`src/rtl/prize_pkg.sv`:
```
// prize_pkg: shared FSM states, grid geometry and cell type for the prize scheduler
package prize_pkg;
  localparam int COL_W = 4;
  localparam int ROW_W = 3;
  typedef enum logic [1:0] {IDLE, REQ, CHECK, PLACE} state_e;
  typedef struct packed {
    logic [COL_W-1:0] col;
    logic [ROW_W-1:0] row;
  } cell_t;
endpackage

```
`src/rtl/prize_slot.sv`:
```
// prize_slot: one prize slot (active flag, cell, lifetime countdown, collect/expire)
// Ports: clk/reset; enable_i/tick_i pace the lifetime; collect_i retires a live prize;
// load_i/cell_i place a new prize; active_o/cell_o show the slot; expire_o flags a timeout.
module prize_slot import prize_pkg::*; #(
  parameter int LIFETIME = 600,
  localparam int LW = $clog2(LIFETIME + 1)
) (
  input  logic  clk,
  input  logic  reset,
  input  logic  enable_i,
  input  logic  tick_i,
  input  logic  collect_i,
  input  logic  load_i,
  input  cell_t cell_i,
  output logic  active_o,
  output cell_t cell_o,
  output logic  expire_o
);
  logic active_q;
  cell_t cell_q;
  logic [LW-1:0] life_q;
  logic tick_en;
  assign tick_en = enable_i & tick_i;
  // collect wins over a same-cycle timeout, so no expiry is reported then
  assign expire_o = active_q & tick_en & ~collect_i & (life_q == LW'(1));
  assign active_o = active_q;
  assign cell_o = cell_q;
  always_ff @(posedge clk) begin
    if (reset) begin
      active_q <= 1'b0;
      cell_q <= '0;
      life_q <= '0;
    end else if (load_i) begin
      active_q <= 1'b1;
      cell_q <= cell_i;
      life_q <= LW'(LIFETIME);
    end else if ((collect_i & active_q) | expire_o) begin
      active_q <= 1'b0;
      life_q <= '0;
    end else if (active_q & tick_en) begin
      life_q <= life_q - 1'b1;
    end
  end
endmodule

```
`src/rtl/prize_spawn_scheduler.sv`:
```
// prize_spawn_scheduler: frame-paced prize spawning via a random source into NUM_SLOTS slots
// Ports: clk/reset; enable freezes timers and aborts a spawn; startOfFrame paces timers;
// rand_req/rand_valid/rand_value form the random handshake; collect retires slots;
// slot_active/slot_col/slot_row expose slots; spawn_pulse/expire_pulse mark placements/timeouts.
module prize_spawn_scheduler import prize_pkg::*; #(
  parameter int NUM_SLOTS = 4,
  parameter int RAND_W = 10,
  parameter int SPAWN_PERIOD = 120,
  parameter int LIFETIME = 600,
  parameter int MAX_RETRY = 3
) (
  input  logic                       clk,
  input  logic                       reset,
  input  logic                       enable,
  input  logic                       startOfFrame,
  output logic                       rand_req,
  input  logic                       rand_valid,
  input  logic [RAND_W-1:0]          rand_value,
  input  logic [NUM_SLOTS-1:0]       collect,
  output logic [NUM_SLOTS-1:0]       slot_active,
  output logic [NUM_SLOTS*COL_W-1:0] slot_col,
  output logic [NUM_SLOTS*ROW_W-1:0] slot_row,
  output logic                       spawn_pulse,
  output logic                       expire_pulse
);
  localparam int TW = SPAWN_PERIOD > 1 ? $clog2(SPAWN_PERIOD) : 1;
  localparam int RW = MAX_RETRY > 0 ? $clog2(MAX_RETRY + 1) : 1;
  state_e state_q, state_d;
  logic [TW-1:0] timer_q, timer_d;
  logic [RW-1:0] retry_q, retry_d;
  logic flag_q, flag_d;
  cell_t cell_q, cell_d;
  cell_t slot_cell [NUM_SLOTS];
  logic [NUM_SLOTS-1:0] hit, expire, free, lowest, load;
  logic tick, wrap;
  logic unused_rand;
  assign unused_rand = ^rand_value[RAND_W-1:COL_W+ROW_W];
  genvar i;
  generate
    for (i = 0; i < NUM_SLOTS; i++) begin : g_slot
      prize_slot #(.LIFETIME(LIFETIME)) u_slot (
        .clk       (clk),
        .reset     (reset),
        .enable_i  (enable),
        .tick_i    (startOfFrame),
        .collect_i (collect[i]),
        .load_i    (load[i]),
        .cell_i    (cell_q),
        .active_o  (slot_active[i]),
        .cell_o    (slot_cell[i]),
        .expire_o  (expire[i])
      );
      assign slot_col[i*COL_W +: COL_W] = slot_cell[i].col;
      assign slot_row[i*ROW_W +: ROW_W] = slot_cell[i].row;
      assign hit[i] = slot_active[i] && (slot_cell[i] == cell_q);
    end
  endgenerate
  // a slot collected this cycle counts as free, so a same-cycle placement may reuse it
  assign free = ~slot_active | collect;
  assign lowest = free & (~free + 1'b1);
  assign expire_pulse = |expire;
  assign tick = enable & startOfFrame;
  assign wrap = tick && (timer_q == TW'(SPAWN_PERIOD - 1));
  assign timer_d = wrap ? '0 : tick ? timer_q + 1'b1 : timer_q;
  assign rand_req = (state_q == REQ);
  always_comb begin
    state_d = state_q;
    retry_d = retry_q;
    cell_d = cell_q;
    flag_d = flag_q | wrap;
    load = '0;
    spawn_pulse = 1'b0;
    if (!enable) begin
      state_d = IDLE;
      retry_d = '0;
    end else begin
      case (state_q)
        IDLE: if (flag_q && !(&slot_active)) begin
          state_d = REQ;
          flag_d = wrap;
        end
        REQ: if (rand_valid) begin
          cell_d.col = rand_value[COL_W-1:0];
          cell_d.row = rand_value[COL_W+ROW_W-1:COL_W];
          state_d = CHECK;
        end
        CHECK: if (|hit) begin
          state_d = (retry_q == RW'(MAX_RETRY)) ? IDLE : REQ;
          retry_d = (retry_q == RW'(MAX_RETRY)) ? '0 : retry_q + 1'b1;
        end else begin
          state_d = PLACE;
        end
        PLACE: begin
          load = lowest;
          spawn_pulse = |lowest;
          retry_d = '0;
          state_d = IDLE;
        end
      endcase
    end
    if (&slot_active) flag_d = 1'b0;
  end
  always_ff @(posedge clk) begin
    if (reset) begin
      state_q <= IDLE;
      timer_q <= '0;
      retry_q <= '0;
      flag_q <= 1'b0;
      cell_q <= '0;
    end else begin
      state_q <= state_d;
      timer_q <= timer_d;
      retry_q <= retry_d;
      flag_q <= flag_d;
      cell_q <= cell_d;
    end
  end
endmodule
```
`config.mk`:
```
export PLATFORM = asap7
export DESIGN_NAME = prize_spawn_scheduler
export DESIGN_NICKNAME = d
export VERILOG_FILES = /design/src/rtl/prize_pkg.sv /design/src/rtl/prize_slot.sv /design/src/rtl/prize_spawn_scheduler.sv
export SDC_FILE = /design/constraint.sdc
export NUM_CORES = 1
export LEC_CHECK = 0
export ABC_AREA = 1
export ABC_CLOCK_PERIOD_IN_PS = 410
export BUFFER_PORTS_ARGS = -buffer_cell BUFx2_ASAP7_75t_R
export CAP_MARGIN = 25
export CORE_MARGIN = 1
export CORE_UTILIZATION = 34
export CORNER = TC
export CTS_CLUSTER_SIZE = 14
export DETAILED_ROUTE_END_ITERATION = 10
export GPL_ROUTABILITY_DRIVEN = 0
export PLACE_DENSITY_LB_ADDON = 0.15
export SYNTH_ARGS = -nofsm -noshare
export SYNTH_HDL_FRONTEND = slang
export SYNTH_HIERARCHICAL = 1
export SYNTH_MINIMUM_KEEP_SIZE = 0
export SYNTH_SLANG_ARGS = --single-unit
```
`constraint.sdc`:
```
# times in ps, capacitances in fF
create_clock -name clk -period 410 [get_ports clk]
set_clock_uncertainty 20 [all_clocks]
set_input_delay 82 -clock clk [delete_from_list [all_inputs] [get_ports clk]]
set_output_delay 82 -clock clk [all_outputs]
set_load 1 [all_outputs]
```
`asap7_excerpts/config.mk`:
```
# Excerpt of asap7/config.mk
# The design's config.mk overrides what is set with ?=.
export DONT_USE_CELLS          = *x1p*_ASAP7* *xp*_ASAP7*
export DONT_USE_CELLS          += SDF* ICG*
export IO_PLACER_H             ?= M4
export IO_PLACER_V             ?= M5
export PLACE_DENSITY ?= 0.60
export MIN_ROUTING_LAYER       ?= M2
export MIN_CLK_ROUTING_LAYER   ?= M4
export MAX_ROUTING_LAYER       ?= M7
```
`asap7_excerpts/tech.lef`:
```
# Excerpt of asap7/lef/asap7_tech_1x_201209.lef
LAYER M2
  TYPE ROUTING ;
  DIRECTION HORIZONTAL ;
  WIDTH 0.018 ;
  PITCH 0.045 0.036 ;
END M2
LAYER M3
  TYPE ROUTING ;
  DIRECTION VERTICAL ;
  PITCH 0.036 ;
  WIDTH 0.018 ;
END M3
LAYER M4
  TYPE ROUTING ;
  DIRECTION HORIZONTAL ;
  PITCH 0.048 ;
  WIDTH 0.024 ;
END M4
LAYER M5
  TYPE ROUTING ;
  DIRECTION VERTICAL ;
  PITCH 0.048 ;
  WIDTH 0.024 ;
END M5
LAYER M6
  TYPE ROUTING ;
  DIRECTION HORIZONTAL ;
  PITCH 0.064 ;
  WIDTH 0.032 ;
END M6
LAYER M7
  TYPE ROUTING ;
  DIRECTION VERTICAL ;
  PITCH 0.064 ;
  WIDTH 0.032 ;
  TYPE ROUTING ;
  DIRECTION VERTICAL ;
END M7
# Excerpt of asap7/lef/asap7sc7p5t_28_R_1x_220121a.lef
SITE asap7sc7p5t
  CLASS CORE ;
  SIZE 0.054 BY 0.270 ;
END asap7sc7p5t
```
`asap7_excerpts/setRC.tcl`:
```
# Excerpt of asap7/setRC.tcl
# kohm/um and fF/um, for estimates until the routed wires are extracted.
set_layer_rc -layer M2 -resistance 4.62311E-02 -capacitance 1.84542E-01
set_layer_rc -layer M3 -resistance 3.63251E-02 -capacitance 1.53955E-01
set_layer_rc -layer M4 -resistance 2.03083E-02 -capacitance 1.89434E-01
set_layer_rc -layer M5 -resistance 1.93005E-02 -capacitance 1.71593E-01
set_layer_rc -layer M6 -resistance 1.18619E-02 -capacitance 1.76146E-01
set_layer_rc -layer M7 -resistance 1.25311E-02 -capacitance 1.47030E-01
set_wire_rc -signal -resistance 3.23151E-02 -capacitance 1.73323E-01
set_wire_rc -clock -resistance 5.13971E-02 -capacitance 1.44549E-01
```
`asap7_excerpts/cells.lib`:
```
/* An excerpt, not the whole library; the values are those that the flow read. Cells: for some kinds
   of gate, the type with the most instances after synthesis of run 1. It also covers part of the
   worst setup path after synthesis of run 1. Delay tables are given for some arcs of that path.
   Where several tables fit an arc's edges, the slowest sets its delay; tables that set no delay on
   this path are left out. Further tables are examples, with their first few index points only.
   Units and nominal conditions, the same in each file, are given once. Everything else is left out.
   */
/* asap7/lib/NLDM/asap7sc7p5t_AO_RVT_TT_nldm_211120.lib.gz */
library (asap7sc7p5t_AO_RVT_TT_nldm_211120) {
  delay_model : table_lookup;
  capacitive_load_unit (1,ff);
  leakage_power_unit : "1pW";
  time_unit : "1ps";
  voltage_unit : "1V";
  nom_temperature : 25;
  nom_voltage : 0.7;
  operating_conditions (PVT_0P7V_25C) {
    process : 1;
    temperature : 25;
    voltage : 0.7;
  }
  lu_table_template (delay_template_7x7_x1) {
    variable_1 : input_net_transition;
    variable_2 : total_output_net_capacitance;
  }
  cell (AOI21x1_ASAP7_75t_R) {
    area : 0.11664;
    pin (Y) {
      direction : output;
      function : "(!A1 * !B) + (!A2 * !B)";
      timing () {
        related_pin : "B";
        timing_sense : negative_unate;
        timing_type : combinational;
        when : "(A1 * !A2)";
        cell_rise (delay_template_7x7_x1) {
          index_1 ("5, 10, 20, 40, 80, 160, 320");
          index_2 ("0.36, 0.72, 1.44, 2.88, 5.76, 11.52, 23.04");
          values ( \
            "8.80199, 10.2761, 13.1697, 18.8431, 30.0584, 52.3643, 96.8933", \
            "10.3047, 11.7541, 14.7002, 20.4118, 31.6265, 53.9589, 98.4339", \
            "13.0771, 14.8806, 17.9231, 23.5692, 34.8207, 57.2122, 101.641", \
            "16.8376, 19.17, 23.2923, 30.0869, 41.5055, 63.7484, 108.211", \
            "21.7051, 24.8988, 30.3837, 39.5375, 54.1464, 77.5279, 121.396", \
            "28.1571, 32.4026, 39.7459, 52.1511, 71.3536, 102.296, 149.052", \
            "36.7224, 42.3474, 52.0501, 68.4358, 94.4841, 135.466, 197.9" \
          );
        }
      }
    }
    pin (A1) {
      direction : input;
      capacitance : 1.11252;
    }
    pin (A2) {
      direction : input;
      capacitance : 0.963289;
    }
    pin (B) {
      direction : input;
      capacitance : 1.13437;
    }
  }
}
/* asap7/lib/NLDM/asap7sc7p5t_INVBUF_RVT_TT_nldm_220122.lib.gz */
library (asap7sc7p5t_INVBUF_RVT_TT_nldm_211120) {
  cell (INVx1_ASAP7_75t_R) {
    area : 0.04374;
    leakage_power () {
      value : 51.1588;
    }
    pin (Y) {
      direction : output;
      function : "!A";
    }
    pin (A) {
      direction : input;
      capacitance : 0.619928;
    }
  }
}
/* asap7/lib/NLDM/asap7sc7p5t_OA_RVT_TT_nldm_211120.lib.gz */
library (asap7sc7p5t_OA_RVT_TT_nldm_211120) {
  lu_table_template (delay_template_7x7_x1) {
    variable_1 : input_net_transition;
    variable_2 : total_output_net_capacitance;
  }
  cell (OAI21x1_ASAP7_75t_R) {
    area : 0.11664;
    pin (Y) {
      direction : output;
      function : "(!A1 * !A2) + (!B)";
      timing () {
        related_pin : "B";
        timing_sense : negative_unate;
        timing_type : combinational;
        when : "(!A1 * A2)";
        cell_fall (delay_template_7x7_x1) {
          index_1 ("5, 10, 20, 40, 80, 160, 320");
          index_2 ("0.72, 1.44, 2.88, 5.76, 11.52, 23.04, 46.08");
          values ( \
            "8.22744, 10.3949, 14.5718, 22.8155, 39.2879, 71.8663, 137.19", \
            "9.81541, 11.8825, 16.1018, 24.424, 40.7615, 73.4679, 138.733", \
            "12.418, 15.0063, 19.373, 27.5656, 44.0847, 76.5652, 142.019", \
            "15.9785, 19.4435, 25.0625, 34.3845, 50.7779, 83.1818, 148.368", \
            "20.6534, 25.3402, 32.9824, 45.1841, 64.108, 96.8758, 162.109", \
            "26.772, 32.9743, 43.1117, 59.5788, 85.2036, 123.983, 189.428", \
            "34.6669, 42.8067, 56.4126, 78.2367, 112.787, 164.733, 242.815" \
          );
        }
      }
    }
    pin (A1) {
      direction : input;
      capacitance : 1.1124;
    }
    pin (A2) {
      direction : input;
      capacitance : 0.952497;
    }
    pin (B) {
      direction : input;
      capacitance : 1.25069;
    }
  }
}
/* asap7/lib/NLDM/asap7sc7p5t_SEQ_RVT_TT_nldm_220123.lib */
library (asap7sc7p5t_SEQ_RVT_TT_nldm_220123) {
  power_lut_template (passive_power_template_7x1) {
    variable_1 : input_transition_time;
  }
  cell (DFFHQNx1_ASAP7_75t_R) {
    area : 0.2916;
    leakage_power () {
      value : 229.737;
    }
    pin (QN) {
      direction : output;
      function : "IQN";
    }
    pin (CLK) {
      direction : input;
      capacitance : 0.474736;
      internal_power () {
        when : "(!D * !QN)";
        fall_power (passive_power_template_7x1) {
          index_1 ("5, 10");
          values ( \
            "0.573837, 0.570405" \
          );
        }
      }
    }
    pin (D) {
      direction : input;
      capacitance : 0.558822;
    }
    ff (IQN,IQNN) {
      clocked_on : "CLK";
      next_state : "!D";
    }
  }
}
/* asap7/lib/NLDM/asap7sc7p5t_SIMPLE_RVT_TT_nldm_211120.lib.gz */
library (asap7sc7p5t_SIMPLE_RVT_TT_nldm_211120) {
  cell (NAND2x1_ASAP7_75t_R) {
    area : 0.08748;
    leakage_power () {
      value : 91.2355;
    }
    pin (Y) {
      direction : output;
      function : "(!A) + (!B)";
    }
    pin (A) {
      direction : input;
      capacitance : 0.990183;
    }
    pin (B) {
      direction : input;
      capacitance : 0.990331;
    }
  }
}
```
# --- Word level (Yosys, flattened, before mapping) ---
# Index checks and enable logic that the tools add are counted.
classes:
  add_sub_neg: 7
  n_eq_ne: 16
  n_mux: 35
  bitwise: 31
  n_reduce_logical: 31
ops:
  columns: ["operator", "n"]
  rows:
  - ["10-bit two-way mux", 12]
  - ["10-bit by 1-bit equality test with 1-bit output, second input constant", 4]
  - ["10-bit by 1-bit subtractor with 10-bit output, second input constant", 4]
  - ["7-bit equality test", 4]
  - ["1-bit AND", 17]
  - ["1-bit two-way mux", 14]
  - ["3-bit nonzero test", 4]
  - ["3-bit OR reduction", 4]
  - ["4-bit OR reduction", 3]
  - ["2-bit two-way mux", 5]
  - ["2-bit nonzero test", 5]
  - ["4-bit two-way mux", 2]
  - ["4-bit NOT", 2]
  - ["2-bit one-hot mux with 4 select lines", 1]
  - ["7-bit by 1-bit adder with 7-bit output, second input constant", 1]
  - ["7-bit equality test, second input constant", 1]
  - ["2-bit equality test, second input constant", 3]
  - ["1-bit logical AND", 6]
  - ["2-bit OR reduction", 3]
  - ["1-bit NOT", 5]
  - ["1-bit OR", 5]
  - ["4-bit by 1-bit adder with 4-bit output, second input constant", 1]
  - ["4-bit AND", 1]
  - ["2-bit inequality test, second input constant", 2]
  - ["other kinds (10)", 11]
totals:
  reg_bits: 91
  input_bits: 19
  output_inout_bits: 35
  word_cells: 146

# --- Depth between registers and ports, before layout ---
# Gate-level depths: netlist of run 1.
logic_depth:
  depth_word: 8
  depth_mapped: 11
  mapped_depth_nobuf: 10

# --- Cells and area by module ---
# The synthesis of run 1 kept the hierarchy.
by_module_without_submodules:
  columns: ["module", "instances", "cells_each", "area_per_inst_um2", "seq_area_each_um2"]
  rows:
  - ["prize_slot", 4, 115, 14.813, 5.249]
  - ["prize_spawn_scheduler", 1, 198, 23.882, 5.540]

# --- Least setup slack after synthesis of run 1 ---
# OpenSTA, ideal clock, no wires.
synth_path:
  path_type: "register to register"
  from: "register g_slot[0].u_slot.active_q"
  to: "register g_slot[2].u_slot.life_q[8]"
  setup_time_ps: 20.1
  arrival_ps: 296.5
  required_time_ps: 369.9
  slack_ps: 73.3
  path_stages_with_launch: 11
  path_buffers: 1
  synth_period_minus_slack_ps: 336.7
  cell_sequence: "DFFHQNx1 > INVx2 > INVx1 > NOR2x1 > AND3x1 > OA211x2 > BUFx3 > AOI21x1 > OAI21x1 > NOR2x1 > AND3x2"
synth_between:
  elab_chain_cells: 8
synth_lines:
  columns: ["item", "line", "rtl"]
  rows:
  - ["from (decl)", "prize_slot.sv:19", "logic active_q;"]
  - ["from (signal assigned)", "prize_slot.sv:30", "active_q <= 1'b0;"]
  - ["from (signal assigned)", "prize_slot.sv:34", "active_q <= 1'b1;"]
  - ["from (signal assigned)", "prize_slot.sv:38", "active_q <= 1'b0;"]
  - ["4-bit NOT", "prize_spawn_scheduler.sv:59", "assign free = ~slot_active | collect;"]
  - ["4-bit OR", "prize_spawn_scheduler.sv:59", null]
  - ["4-bit NOT", "prize_spawn_scheduler.sv:60", "assign lowest = free & (~free + 1'b1);"]
  - ["4-bit by 1-bit adder with 4-bit output", "prize_spawn_scheduler.sv:60", null]
  - ["4-bit AND", "prize_spawn_scheduler.sv:60", null]
  - ["4-bit two-way mux", "prize_spawn_scheduler.sv:77", "case (state_q)"]
  - ["4-bit two-way mux", "prize_spawn_scheduler.sv:73", "if (!enable) begin"]
  - ["net load[2]", "prize_spawn_scheduler.sv:34", "logic [NUM_SLOTS-1:0] hit, expire, free, lowest, load;"]
  - ["3-bit OR reduction (no source line)", null, null]
  - ["to (signal assigned)", "prize_slot.sv:36", "life_q <= LW'(LIFETIME);"]
  - ["to (signal assigned)", "prize_slot.sv:41", "life_q <= life_q - 1'b1;"]
  - ["to (decl)", "prize_slot.sv:21", "logic [LW-1:0] life_q;"]
# The timed path passes the listed nets, and every way through them passes these cells.
# A chain may end at the register's enable or synchronous reset.

# --- Final worst setup path of run 1 ---
layout_path:
  from: "register g_slot[0].u_slot.life_q[6]"
  to: "output port expire_pulse"
layout_between:
  elab_chain_cells: 3
layout_lines:
  columns: ["item", "line", "rtl"]
  rows:
  - ["from (decl)", "prize_slot.sv:21", null]
  - ["from (signal assigned)", "prize_slot.sv:36", null]
  - ["from (signal assigned)", "prize_slot.sv:41", null]
  - ["10-bit by 1-bit equality test with 1-bit output", "prize_slot.sv:25", "assign expire_o = active_q & tick_en & ~collect_i & (life_q == LW'(1));"]
  - ["1-bit AND", "prize_slot.sv:25", null]
  - ["net expire[0]", "prize_spawn_scheduler.sv:34", null]
  - ["4-bit OR reduction", "prize_spawn_scheduler.sv:61", "assign expire_pulse = |expire;"]
  - ["to (decl)", "prize_spawn_scheduler.sv:24", "output logic expire_pulse"]
# The timed path passes the listed nets, and every way through them passes these cells.

# --- Use of the excerpt's cells after synthesis of run 1 ---
synth_cell_usage:
  columns: ["lib_cell", "n", "total_area_um2"]
  rows:
  - ["NAND2x1", 93, 8.136]
  - ["DFFHQNx1", 91, 26.536]
  - ["INVx1", 87, 3.805]
  - ["OAI21x1", 30, 3.499]
  - ["AOI21x1", 29, 3.383]
  - ["types not in the excerpt (28)", 328, 37.777]
  - ["all cells", 658, 83.135]

# --- Worst setup path after synthesis of run 1, arc by arc ---
# OpenSTA, ideal clock, no wires.
synth_path_start:
  path_type: "register to register"
  launch_clock_arrival_ps: 0.0
synth_arcs:
  columns: ["lib_cell", "arc", "edges", "input_transition_ps", "load_cap_fF", "cell_delay_ps"]
  rows:
  - ["DFFHQNx1", "CLK->QN", "rise->rise", 0.0, 4.26, 64.4]
  - ["INVx2", "A->Y", "rise->fall", 48.5, 4.37, 22.4]
  - ["INVx1", "A->Y", "fall->rise", 25.2, 1.56, 17.2]
  - ["NOR2x1", "B->Y", "rise->fall", 20.2, 0.99, 12.9]
  - ["AND3x1", "A->Y", "fall->fall", 12.7, 1.97, 21.0]
  - ["OA211x2", "B->Y", "fall->fall", 16.4, 0.63, 36.7]
  - ["BUFx3", "A->Y", "fall->fall", 12.8, 5.85, 25.4]
  - ["AOI21x1", "B->Y", "fall->rise", 17.7, 2.24, 20.3]
  - ["OAI21x1", "B->Y", "rise->fall", 27.7, 4.25, 25.7]
  - ["NOR2x1", "B->Y", "fall->rise", 34.1, 1.73, 20.5]
  - ["AND3x2", "A->Y", "rise->rise", 25.6, 0.56, 30.1]
synth_capture:
  arrival_ps: 296.5
  required_time_ps: 369.9
  slack_ps: 73.3

==> results of run 1 <==
==> kinds of logic after synthesis <==
| group | Yosys count |
|---|---|
| and+or+nand+nor | 254 |
| AOI/OAI and AO/OA | 154 |
| buffers and inverters | 115 |
| DFF | 91 |
| xor gates and xnor gates | 44 |
==> timing repair <==
action	4_1_cts	5_1_grt
resized for setup	0	0
setup buffers	0	2
setup endpoints to repair	0	1
hold buffers	0	0
==> where the power goes <==
group / internal, uW / total [uW] / switching [uW]
registers: 261 / 261 / 0.327
logic: 4.89 / 17.5 / 12.5
clock network: 96.6 / 193 / 96.5
total: 362 / 472 / 109
==> metal layers <==
layer | vias to the layer above | part of all wire, % | GRT usage [%]
M1 | 2201 | - | -
M2 | 2835 | 46 | 15.99
M3 | 116 | 48 | 12.93
M4 | 39 | 3.6 | 1.432
M5 | 0 | 2.4 | 1.892
M6 | 0 | 0 | 0
M7 | - | 0 | 0
==> how the worst max path moves through the flow <==
stage / to / slack [ps] / cells after the start
4_1_cts: spawn_pulse / 7 / 7
6_report: expire_pulse / 22 / 6
5_1_grt: expire_pulse / 6 / 6
3_5_place_dp: expire_pulse / 28 / 7
2_1_floorplan: g_slot[2].u_slot/life_q[8]$_SDFFE_PP0P_ / 73 / 10
3_3_place_gp: g_slot[2].u_slot/life_q[8]$_SDFFE_PP0P_ / 28 / 8
==> layout by cell type (no fill, tap or decap), types with 3 or more instances in the layout <==
cell / count
BUFx3_ASAP7_75t_R: 7
DFFHQNx1_ASAP7_75t_R: 91
AND2x2_ASAP7_75t_R: 11
XOR2x2_ASAP7_75t_R: 40
AOI21x1_ASAP7_75t_R: 29
BUFx4_ASAP7_75t_R: 9
INVx3_ASAP7_75t_R: 4
NOR2x1_ASAP7_75t_R: 40
NAND2x1_ASAP7_75t_R: 93
NAND3x1_ASAP7_75t_R: 10
AND3x1_ASAP7_75t_R: 21
OR3x1_ASAP7_75t_R: 8
AO21x1_ASAP7_75t_R: 12
OA211x2_ASAP7_75t_R: 9
NAND2x2_ASAP7_75t_R: 26
INVx2_ASAP7_75t_R: 12
AND2x4_ASAP7_75t_R: 6
OAI22x1_ASAP7_75t_R: 4
INVx1_ASAP7_75t_R: 87
XNOR2x2_ASAP7_75t_R: 4
AND3x2_ASAP7_75t_R: 5
OAI21x1_ASAP7_75t_R: 30
BUFx2_ASAP7_75t_R: 50
AND4x1_ASAP7_75t_R: 3
NOR2x2_ASAP7_75t_R: 27
OA21x2_ASAP7_75t_R: 69
==> cell type report <==
cell class	count	area share [%]
Multi-Input combinational cell	452	55.00
Sequential cell	91	28.86
Inverter	105	5.470
Timing Repair Buffer	57	4.630
Tap cell	114	3.615
Clock buffer	14	2.172
Clock inverter	2	0.2537
==> metrics by stage <==
step	instance area, sq um	setup WS, ps	util [%]	power [uW]
after floorplan	83.14	73.34	-	283.8
after global routing	91.96	5.730	38.29	485.4
after global placement	89.55	28.36	37.29	290.7
after CTS	91.78	6.656	38.21	476.0
final	91.96	22.26	38.29	471.9
after detailed placement	89.55	27.75	37.29	290.8
==> state kept, by name (all words and copies together), names as in the netlist <==
| register | cells |
|---|---|
| g_slot.u_slot/life_q | 40 |
| g_slot.u_slot/cell_o | 28 |
| cell_q | 7 |
| timer_q | 7 |
| g_slot.u_slot/active_o | 4 |
| retry_q | 2 |
| state_q | 2 |
| flag_q | 1 |
==> worst max-delay path, delay by kind of cell (launching register included) <==
| kind | cells | cell delay [ps] |
|---|---|---|
| buffers and inverters | 1 | 22 |
| and+or+nand+nor | 5 | 121 |
| DFF | 1 | 74 |
==> results.cfg, run 1 <==
[synthesis]
yosys.cell_count.top_type = NAND2x1_ASAP7_75t_R
synth_flop_cell = DFFHQNx1_ASAP7_75t_R
synth-adder-area-share_pct = 0
avgSynthCellArea_sq_um = 0.1263
yosys.area_share.xor_xnor_pct = 8.488
synth_top_area_share_pct = 31.92
yosysSeqAreaShare_pct = 31.92
netlist_instances = 658
area_fraction_in_and_or_nand_and_nor_cells_after_synthesis_pct = 32.13
synth_common_cells = 93 x NAND2x1_ASAP7_75t_R, 91 x DFFHQNx1_ASAP7_75t_R, 87 x INVx1_ASAP7_75t_R
ys_ff_latch = 91
synthesis.nets = 677
main_combinational_cell_family_by_area_after_synthesis = simple AND/OR/NAND/NOR gates
synth_compound_area_share_pct = 20.22
count_of_warnings_emitted_by_yosys = 36
ys_async_sr_fraction_pct = 0
top_area_cells_in_the_synthesized_netlist = DFFHQNx1_ASAP7_75t_R 32%, NAND2x1_ASAP7_75t_R 9.8%, OA21x2_ASAP7_75t_R 8.5%, XOR2x2_ASAP7_75t_R 7.7%, NOR2x2_ASAP7_75t_R 4.7%
post_synth_instance_area_sq_um = 83.14
synth_cell_types = 33
cell_type_with_the_largest_total_area_after_synthesis = DFFHQNx1_ASAP7_75t_R

[worst_setup_path]
crit_type = reg -> out
path_max_fanout = 4
r2r-start = g_slot[0].u_slot/active_o$_SDFFE_PP0P_
rr_endpoint = g_slot[2].u_slot/life_q[6]$_SDFFE_PP0P_
critical_path.startpoint_type = flip-flop
max_stage_delay_cell_worst_path = DFFHQNx1_ASAP7_75t_R
slowest_delay_ps = 74
required_ps = 308
cp.arrival_ps = 286
ff2ff_path_depth = 9
crit_chain = NAND2x2, NOR2x2, NAND2x2, NOR2x1, OR4x1, BUFx2
worstSetupStartpoint = g_slot[0].u_slot/life_q[6]$_SDFFE_PP0P_
worst_path_most_repeated_cell = NAND2x2_ASAP7_75t_R
setup.worst_path.end_class = primary output
reg2reg_setup_slack_ps = 74

[sta]
setup_repair_after_global_routing_missed_its_margin = no
timing.hold.ws_ps = 37.06
hold_viol_final = 0
post_route_clock_period_utilization_pct = 94.57
setup_viol = 0
timing_max_transition_violations_final = 0
relSlewSlack_pct = 59.34
achievable-frequency_mhz = 2579
timing.final.crit_period_ps = 387.7
worstMarginPinSlew_ps = 130.1
totalNegativeSetupSlack_ps = 0

[min_path]
hold_path_startpoint = rand_valid
hold_critical_path_endpoint = state_q[0]$_SDFFE_PP0P_
min-delay-path-class = in -> reg
timing.hold.worst_path_depth = 4

[final_layout]
syn2layout_area_growth_pct = 10.61
final_layout_size_suffix_gt1_share_pct = 40.22
total_area_of_sequential_cells_sq_um = 26.54
num-fill-cells = 1182
nets = 735
multi_input_comb_area_sq_um = 50.58
finish.cell_count_without_fillers = 835
insertedDiodeCount = 0

[drt]
drtAntennaViolNets = 0
via_per_inst = 6.217
router_iterations_before_antenna_repair = 2
m3WireLength_microns = 778
route.m4.wl_microns = 58
dr_total_vias = 5191
route.detailed.drc = 0
m2Wirelength_microns = 745
detail_route.wl_per_cell_microns = 1.940
route.final.wire_length_microns = 1620
drt_iter0_markers = 80

[power]
worst_ir_drop_vdd_v = 0.002080
static-leakage-power_uw = 0.1005
p_per_area_nw_per_um2 = 5131

[grt]
grt_start_max_net_pins = 17
globalRoute.totalOverflow = 0
gr-usage-all-layers_pct = 6.618
grt_first_pass_wirelength_microns = 2559
first_global_vias = 5030

[floorplanning]
io_pins = 54
initial_utilization_pct = 34.61
site_row_count = 57
fp.dieArea_sq_um = 311.0
die_width_microns = 17.64
design.core.area_sq_um = 240.2
chipHeight_microns = 17.64

[cts]
cts_inserted_buffers = 9
tritoncts = done
cts_buffer_depth = 2
clk_latency_ps = 66
cts_root_buf = BUFx4_ASAP7_75t_R
cts_max_level = 3
path_clk_slew_ps = 29
clock_sinks = 91

[outcome]
status = finished clean

[placement]
dpl.hpwl_microns = 1286
numPortBuffers = 50
place_inst = 817

[run]
maxCapViolations = 0
Note: power is estimated with default switching activity, not from simulation.
==> run 2: changes to the inputs <==
- CORE_UTILIZATION: 34 -> 50
==> run 2 against run 1 <==
Non-clock buffer count down 3; first-iteration DRC count up 13%; critical path depth up 1; sequential share of layout area down 0.13 points; wire length down 5.9%; sequential power about the same; register-to-register slack worse by 15 ps; clock power up 37%; critical path type unchanged; critical endpoint is now spawn_pulse; largest cell class unchanged; largest power group is now the clock network.
==> results.cfg, run 2 (synthesis gave the netlist of run 1 again) <==
[cts]
cts_max_level = 3
post-cts-setup-buffers = 0
clk_latency_ps = 67
ctsResizeCount = 0
path_clk_slew_ps = 30
clock_sinks = 91
cts_buffer_depth = 2
cts_hold_repair.buffers = 0
tritoncts = done
cts_root_buf = BUFx4_ASAP7_75t_R
cts_inserted_buffers = 9

[worst_setup_path]
slowest_delay_ps = 73
cp.arrival_ps = 288
crit_type = reg -> out
setup.worst_path.end_class = primary output
buffers_and_inverters_on_the_worst_path = 3
worstSetupStartpoint = g_slot[0].u_slot/active_o$_SDFFE_PP0P_
r2r-start = state_q[0]$_SDFFE_PP0P_
max_stage_delay_cell_worst_path = DFFHQNx1_ASAP7_75t_R
required_ps = 308
crit_chain = INVx2, INVx1, NOR2x1, AND3x1, NAND2x1, OA21x2, BUFx2
path_max_fanout = 5
critical_path.startpoint_type = flip-flop
cp_top_family = flip-flops

[drt]
detail_route.wl_per_cell_microns = 1.878
m2Wirelength_microns = 636
dr_total_vias = 5377
route.final.wire_length_microns = 1525
route.m4.wl_microns = 76
drtAntennaViolNets = 0
m3WireLength_microns = 769
via_per_inst = 6.622
router_iterations_before_antenna_repair = 4
route.detailed.drc = 0
drt_iter0_markers = 90

[grt]
globalRoute.totalOverflow = 0
grt_first_pass_wirelength_microns = 2462
grt_start_max_net_pins = 17
first_global_vias = 5097
gr-usage-all-layers_pct = 8.594

[sta]
timing_max_transition_violations_final = 0
timing.final.crit_period_ps = 390.0
timing.hold.ws_ps = 34.92
relSlewSlack_pct = 59.00
post_route_clock_period_utilization_pct = 95.12
hold_viol_final = 0
worstMarginPinSlew_ps = 131.2
setup_viol = 0
totalNegativeSetupSlack_ps = 0
achievable-frequency_mhz = 2564
setup_repair_after_global_routing_missed_its_margin = no

[run]
maxCapViolations = 0

[power]
power.combinational.fraction_pct = 3.2
clockPowerShare_pct = 48.7
p_per_area_nw_per_um2 = 5878
power_uw = 543.0
internal-power_uw = 429.1
worst_ir_drop_vdd_v = 0.002848
p_switching_uw = 113.9
static-leakage-power_uw = 0.1018
p_seq_share_pct = 48.1
switching_share_pct = 20.97

[floorplanning]
chipHeight_microns = 14.89
initial_utilization_pct = 50.97
io_pins = 54
site_row_count = 47
fp.dieArea_sq_um = 221.8
die_width_microns = 14.89
design.core.area_sq_um = 163.1

[final_layout]
mostFrequentLayoutCells = 93 x NAND2x1_ASAP7_75t_R, 91 x DFFHQNx1_ASAP7_75t_R, 87 x INVx1_ASAP7_75t_R
layout_commonest_cell = NAND2x1_ASAP7_75t_R
nets = 732
syn2layout_area_growth_pct = 11.12
insertedDiodeCount = 0
largest_register_ffs = 40
registers.top_by_ff_count = g_slot.u_slot/life_q
final_layout_size_suffix_gt1_share_pct = 39.97

[placement]
dpl.hpwl_microns = 1188
numPortBuffers = 50

[outcome]
status = finished clean

[min_path]
min-delay-path-class = in -> reg
hold_path_startpoint = rand_valid
[run 2: cell types whose count changed in the layout (fill, tap and decap cells not counted), sizes merged]
cell and delta:
INV -1, BUF -3, CKINVDC +1
[run 2: worst paths after layout]
path	to	slack, ps	cells past startpoint
max	spawn_pulse	20	7
min	state_q[0]$_SDFFE_PP0P_	35	4
max reg2reg	g_slot[2].u_slot/life_q[8]$_SDFFE_PP0P_	59	8
min reg2reg	timer_q[6]$_SDFFE_PP0P_	41	1
[run 2: power groups by stage]
stage / clock (uW) / combinational [uW] / sequential (uW)
4_1_cts: 266 / 17.7 / 261
2_1_floorplan: 0 / 10.9 / 273
6_report: 264 / 17.6 / 261
3_5_place_dp: 0 / 17.6 / 273
5_1_grt: 274 / 18.5 / 261
3_3_place_gp: 0 / 17.5 / 273
[run 2: cell type report]
type / count / area, sq um
sequential: 91 / 26.54
clock inverter: 2 / 0.3937
clock buffer: 14 / 3.106
fill: 884 / 70.71
inverter: 105 / 5.030
timing repair buffer: 54 / 3.995
tap: 94 / 2.741
multi-input combinational: 452 / 50.58
[run 2: metal layers]
layer  global-route usage (%)  vias up  share of wire, %
M7                          0        -                 0
M6                          0        0                 0
M5                      2.733        0               2.8
M4                      1.604       39               5.0
M3                      17.62      194                50
M2                      19.63     2949                42
M1                          -     2195                 -
[run 2: per-stage QoR]
step	std cells	cell area (sq um)	setup WS, ps	util, %
detailed placement	796	88.88	26.76	54.50
global route	812	92.38	2.920	56.64
global placement	796	88.88	26.22	54.50
finish	812	92.38	20.02	56.64
CTS	812	92.38	14.86	56.64
floorplan	658	83.14	73.34	-
[run 2: tightest hold or removal path, cell delays in order]
cell and delay (ps):
BUFx2_ASAP7_75t_R 16, OR3x1_ASAP7_75t_R 17, OR3x1_ASAP7_75t_R 16, OAI21x1_ASAP7_75t_R 8
==> run 3: changes to the inputs <==
- CTS_BUF_LIST: default -> BUFx2_ASAP7_75t_R
==> run 3 against run 2 <==
Sequential power about the same; largest power group is now registers; via count down 0.52%; critical endpoint is now expire_pulse; core utilization down 0.89 points; critical path depth unchanged; combinational power about the same; first-iteration DRC count down 6.7%.
==> results.cfg, run 3 (synthesis gave the netlist of run 1 again) <==
[power]
p_per_area_nw_per_um2 = 4516
static-leakage-power_uw = 0.09962
worst_ir_drop_vdd_v = 0.001568

[drt]
drtAntennaViolNets = 0
drt_iter0_markers = 84
via_per_inst = 6.539
router_iterations_before_antenna_repair = 3
dr_total_vias = 5349
route.detailed.drc = 0
route.final.wire_length_microns = 1526
detail_route.wl_per_cell_microns = 1.866

[grt]
first_global_vias = 5107
grt_start_max_net_pins = 17
grt_first_pass_wirelength_microns = 2468
globalRoute.totalOverflow = 0
gr-usage-all-layers_pct = 8.619

[worst_setup_path]
required_ps = 308
critical_path.startpoint_type = flip-flop
path_max_fanout = 6
crit_type = reg -> out
cp.arrival_ps = 291
setup.worst_path.end_class = primary output

[final_layout]
num-fill-cells = 904
nets = 738
syn2layout_area_growth_pct = 9.383
registers.top_by_ff_count = g_slot.u_slot/life_q
insertedDiodeCount = 0
layout_commonest_cell = NAND2x1_ASAP7_75t_R
final_layout_size_suffix_gt1_share_pct = 40.88
largest_register_ffs = 40
mostFrequentLayoutCells = 93 x NAND2x1_ASAP7_75t_R, 88 x DFFHQNx1_ASAP7_75t_R, 87 x INVx1_ASAP7_75t_R

[floorplanning]
die_width_microns = 14.89
chipHeight_microns = 14.89
fp.dieArea_sq_um = 221.8
design.core.area_sq_um = 163.1
initial_utilization_pct = 50.97
io_pins = 54
site_row_count = 47

[cts]
clock_sinks = 91
cts_inserted_buffers = 9
cts_buffer_depth = 2
cts_root_buf = BUFx2_ASAP7_75t_R
path_clk_slew_ps = 50
tritoncts = done
clk_latency_ps = 74
cts_max_level = 3

[sta]
timing.final.crit_period_ps = 392.7
relSlewSlack_pct = 59.53
worstMarginPinSlew_ps = 129.5
setup_viol = 0
totalNegativeSetupSlack_ps = 0
hold_viol_final = 0
post_route_clock_period_utilization_pct = 95.78
timing_max_transition_violations_final = 0
timing.hold.ws_ps = 23.27
achievable-frequency_mhz = 2547
setup_repair_after_global_routing_missed_its_margin = no

[outcome]
status = finished clean

[min_path]
min-delay-path-class = in -> reg

[placement]
dpl.hpwl_microns = 1188
numPortBuffers = 50

[run]
maxCapViolations = 0
run 3: changes by cell type in the layout (fill, tap and decap cells not counted):
| cell | before | now |
|---|---|---|
| BUFx2_ASAP7_75t_R | 50 | 59 |
| BUFx24_ASAP7_75t_R | 5 | 0 |
| BUFx3_ASAP7_75t_R | 4 | 10 |
| BUFx4_ASAP7_75t_R | 9 | 0 |
| DFFHQNx1_ASAP7_75t_R | 91 | 88 |
| DFFHQNx2_ASAP7_75t_R | 0 | 3 |
| INVx4_ASAP7_75t_R | 1 | 6 |
run 3: where the power goes:
group	switching, uW	internal [uW]	leakage, uW
registers	0.311	260	0.0201
logic	12.6	4.89	0.0782
clock network	101	31.4	0.00134
run 3: path summary, 6_finish.rpt:
kind,cells after the start,slack [ps],start,to
hold / removal,4,23,rand_valid,state_q[0]$_SDFFE_PP0P_
setup / recovery,7,17,g_slot[3].u_slot/life_q[0]$_SDFFE_PP0P_,expire_pulse
setup reg to reg,8,53,state_q[0]$_SDFFE_PP0P_,g_slot[2].u_slot/life_q[8]$_SDFFE_PP0P_
hold reg to reg,1,41,timer_q[6]$_SDFFE_PP0P_,timer_q[6]$_SDFFE_PP0P_
run 3: layout make-up:
type / count / area, sq um / share of cell area, %
clock inverter: 7 / 0.8311 / 0.9139
multi-input combinational: 452 / 50.58 / 55.62
inverter: 105 / 5.030 / 5.532
tap: 94 / 2.741 / 3.014
timing repair buffer: 60 / 4.520 / 4.970
clock buffer: 9 / 0.6561 / 0.7215
sequential: 91 / 26.58 / 29.23
run 3: critical path, stage by stage (launching register included):
cell and delay, ps:
DFFHQNx1_ASAP7_75t_R 83, INVx2_ASAP7_75t_R 13, NAND2x1_ASAP7_75t_R 13, NOR2x1_ASAP7_75t_R 14, NAND2x1_ASAP7_75t_R 18, NOR2x1_ASAP7_75t_R 16, OR4x1_ASAP7_75t_R 39, BUFx2_ASAP7_75t_R 22
run 3: metal layers:
metal / wire [microns] / track usage, %
M5: 45 / 2.788
M2: 632 / 19.61
M7: 0 / 0
M4: 77 / 1.657
M6: 0 / 0
M3: 771 / 17.66
run 3: through the flow:
step | instances | util [%] | worst slack, ps | power, uW | instance area, sq um
final | 818 | 55.76 | 17.32 | 410.7 | 90.94
after global routing | 818 | 55.76 | 0.5487 | 421.2 | 90.94
after CTS | 812 | 55.41 | 3.149 | 412.8 | 90.37
after detailed placement | 796 | 54.50 | 26.76 | 290.6 | 88.88
after global placement | 796 | 54.50 | 26.22 | 290.4 | 88.88
after floorplan | 658 | - | 73.34 | 283.8 | 83.14
run 3: timing repair:
item,CTS,global route
setup endpoints to repair,0,2
gates resized for setup,0,3
hold buffers,0,0
setup buffers,0,6
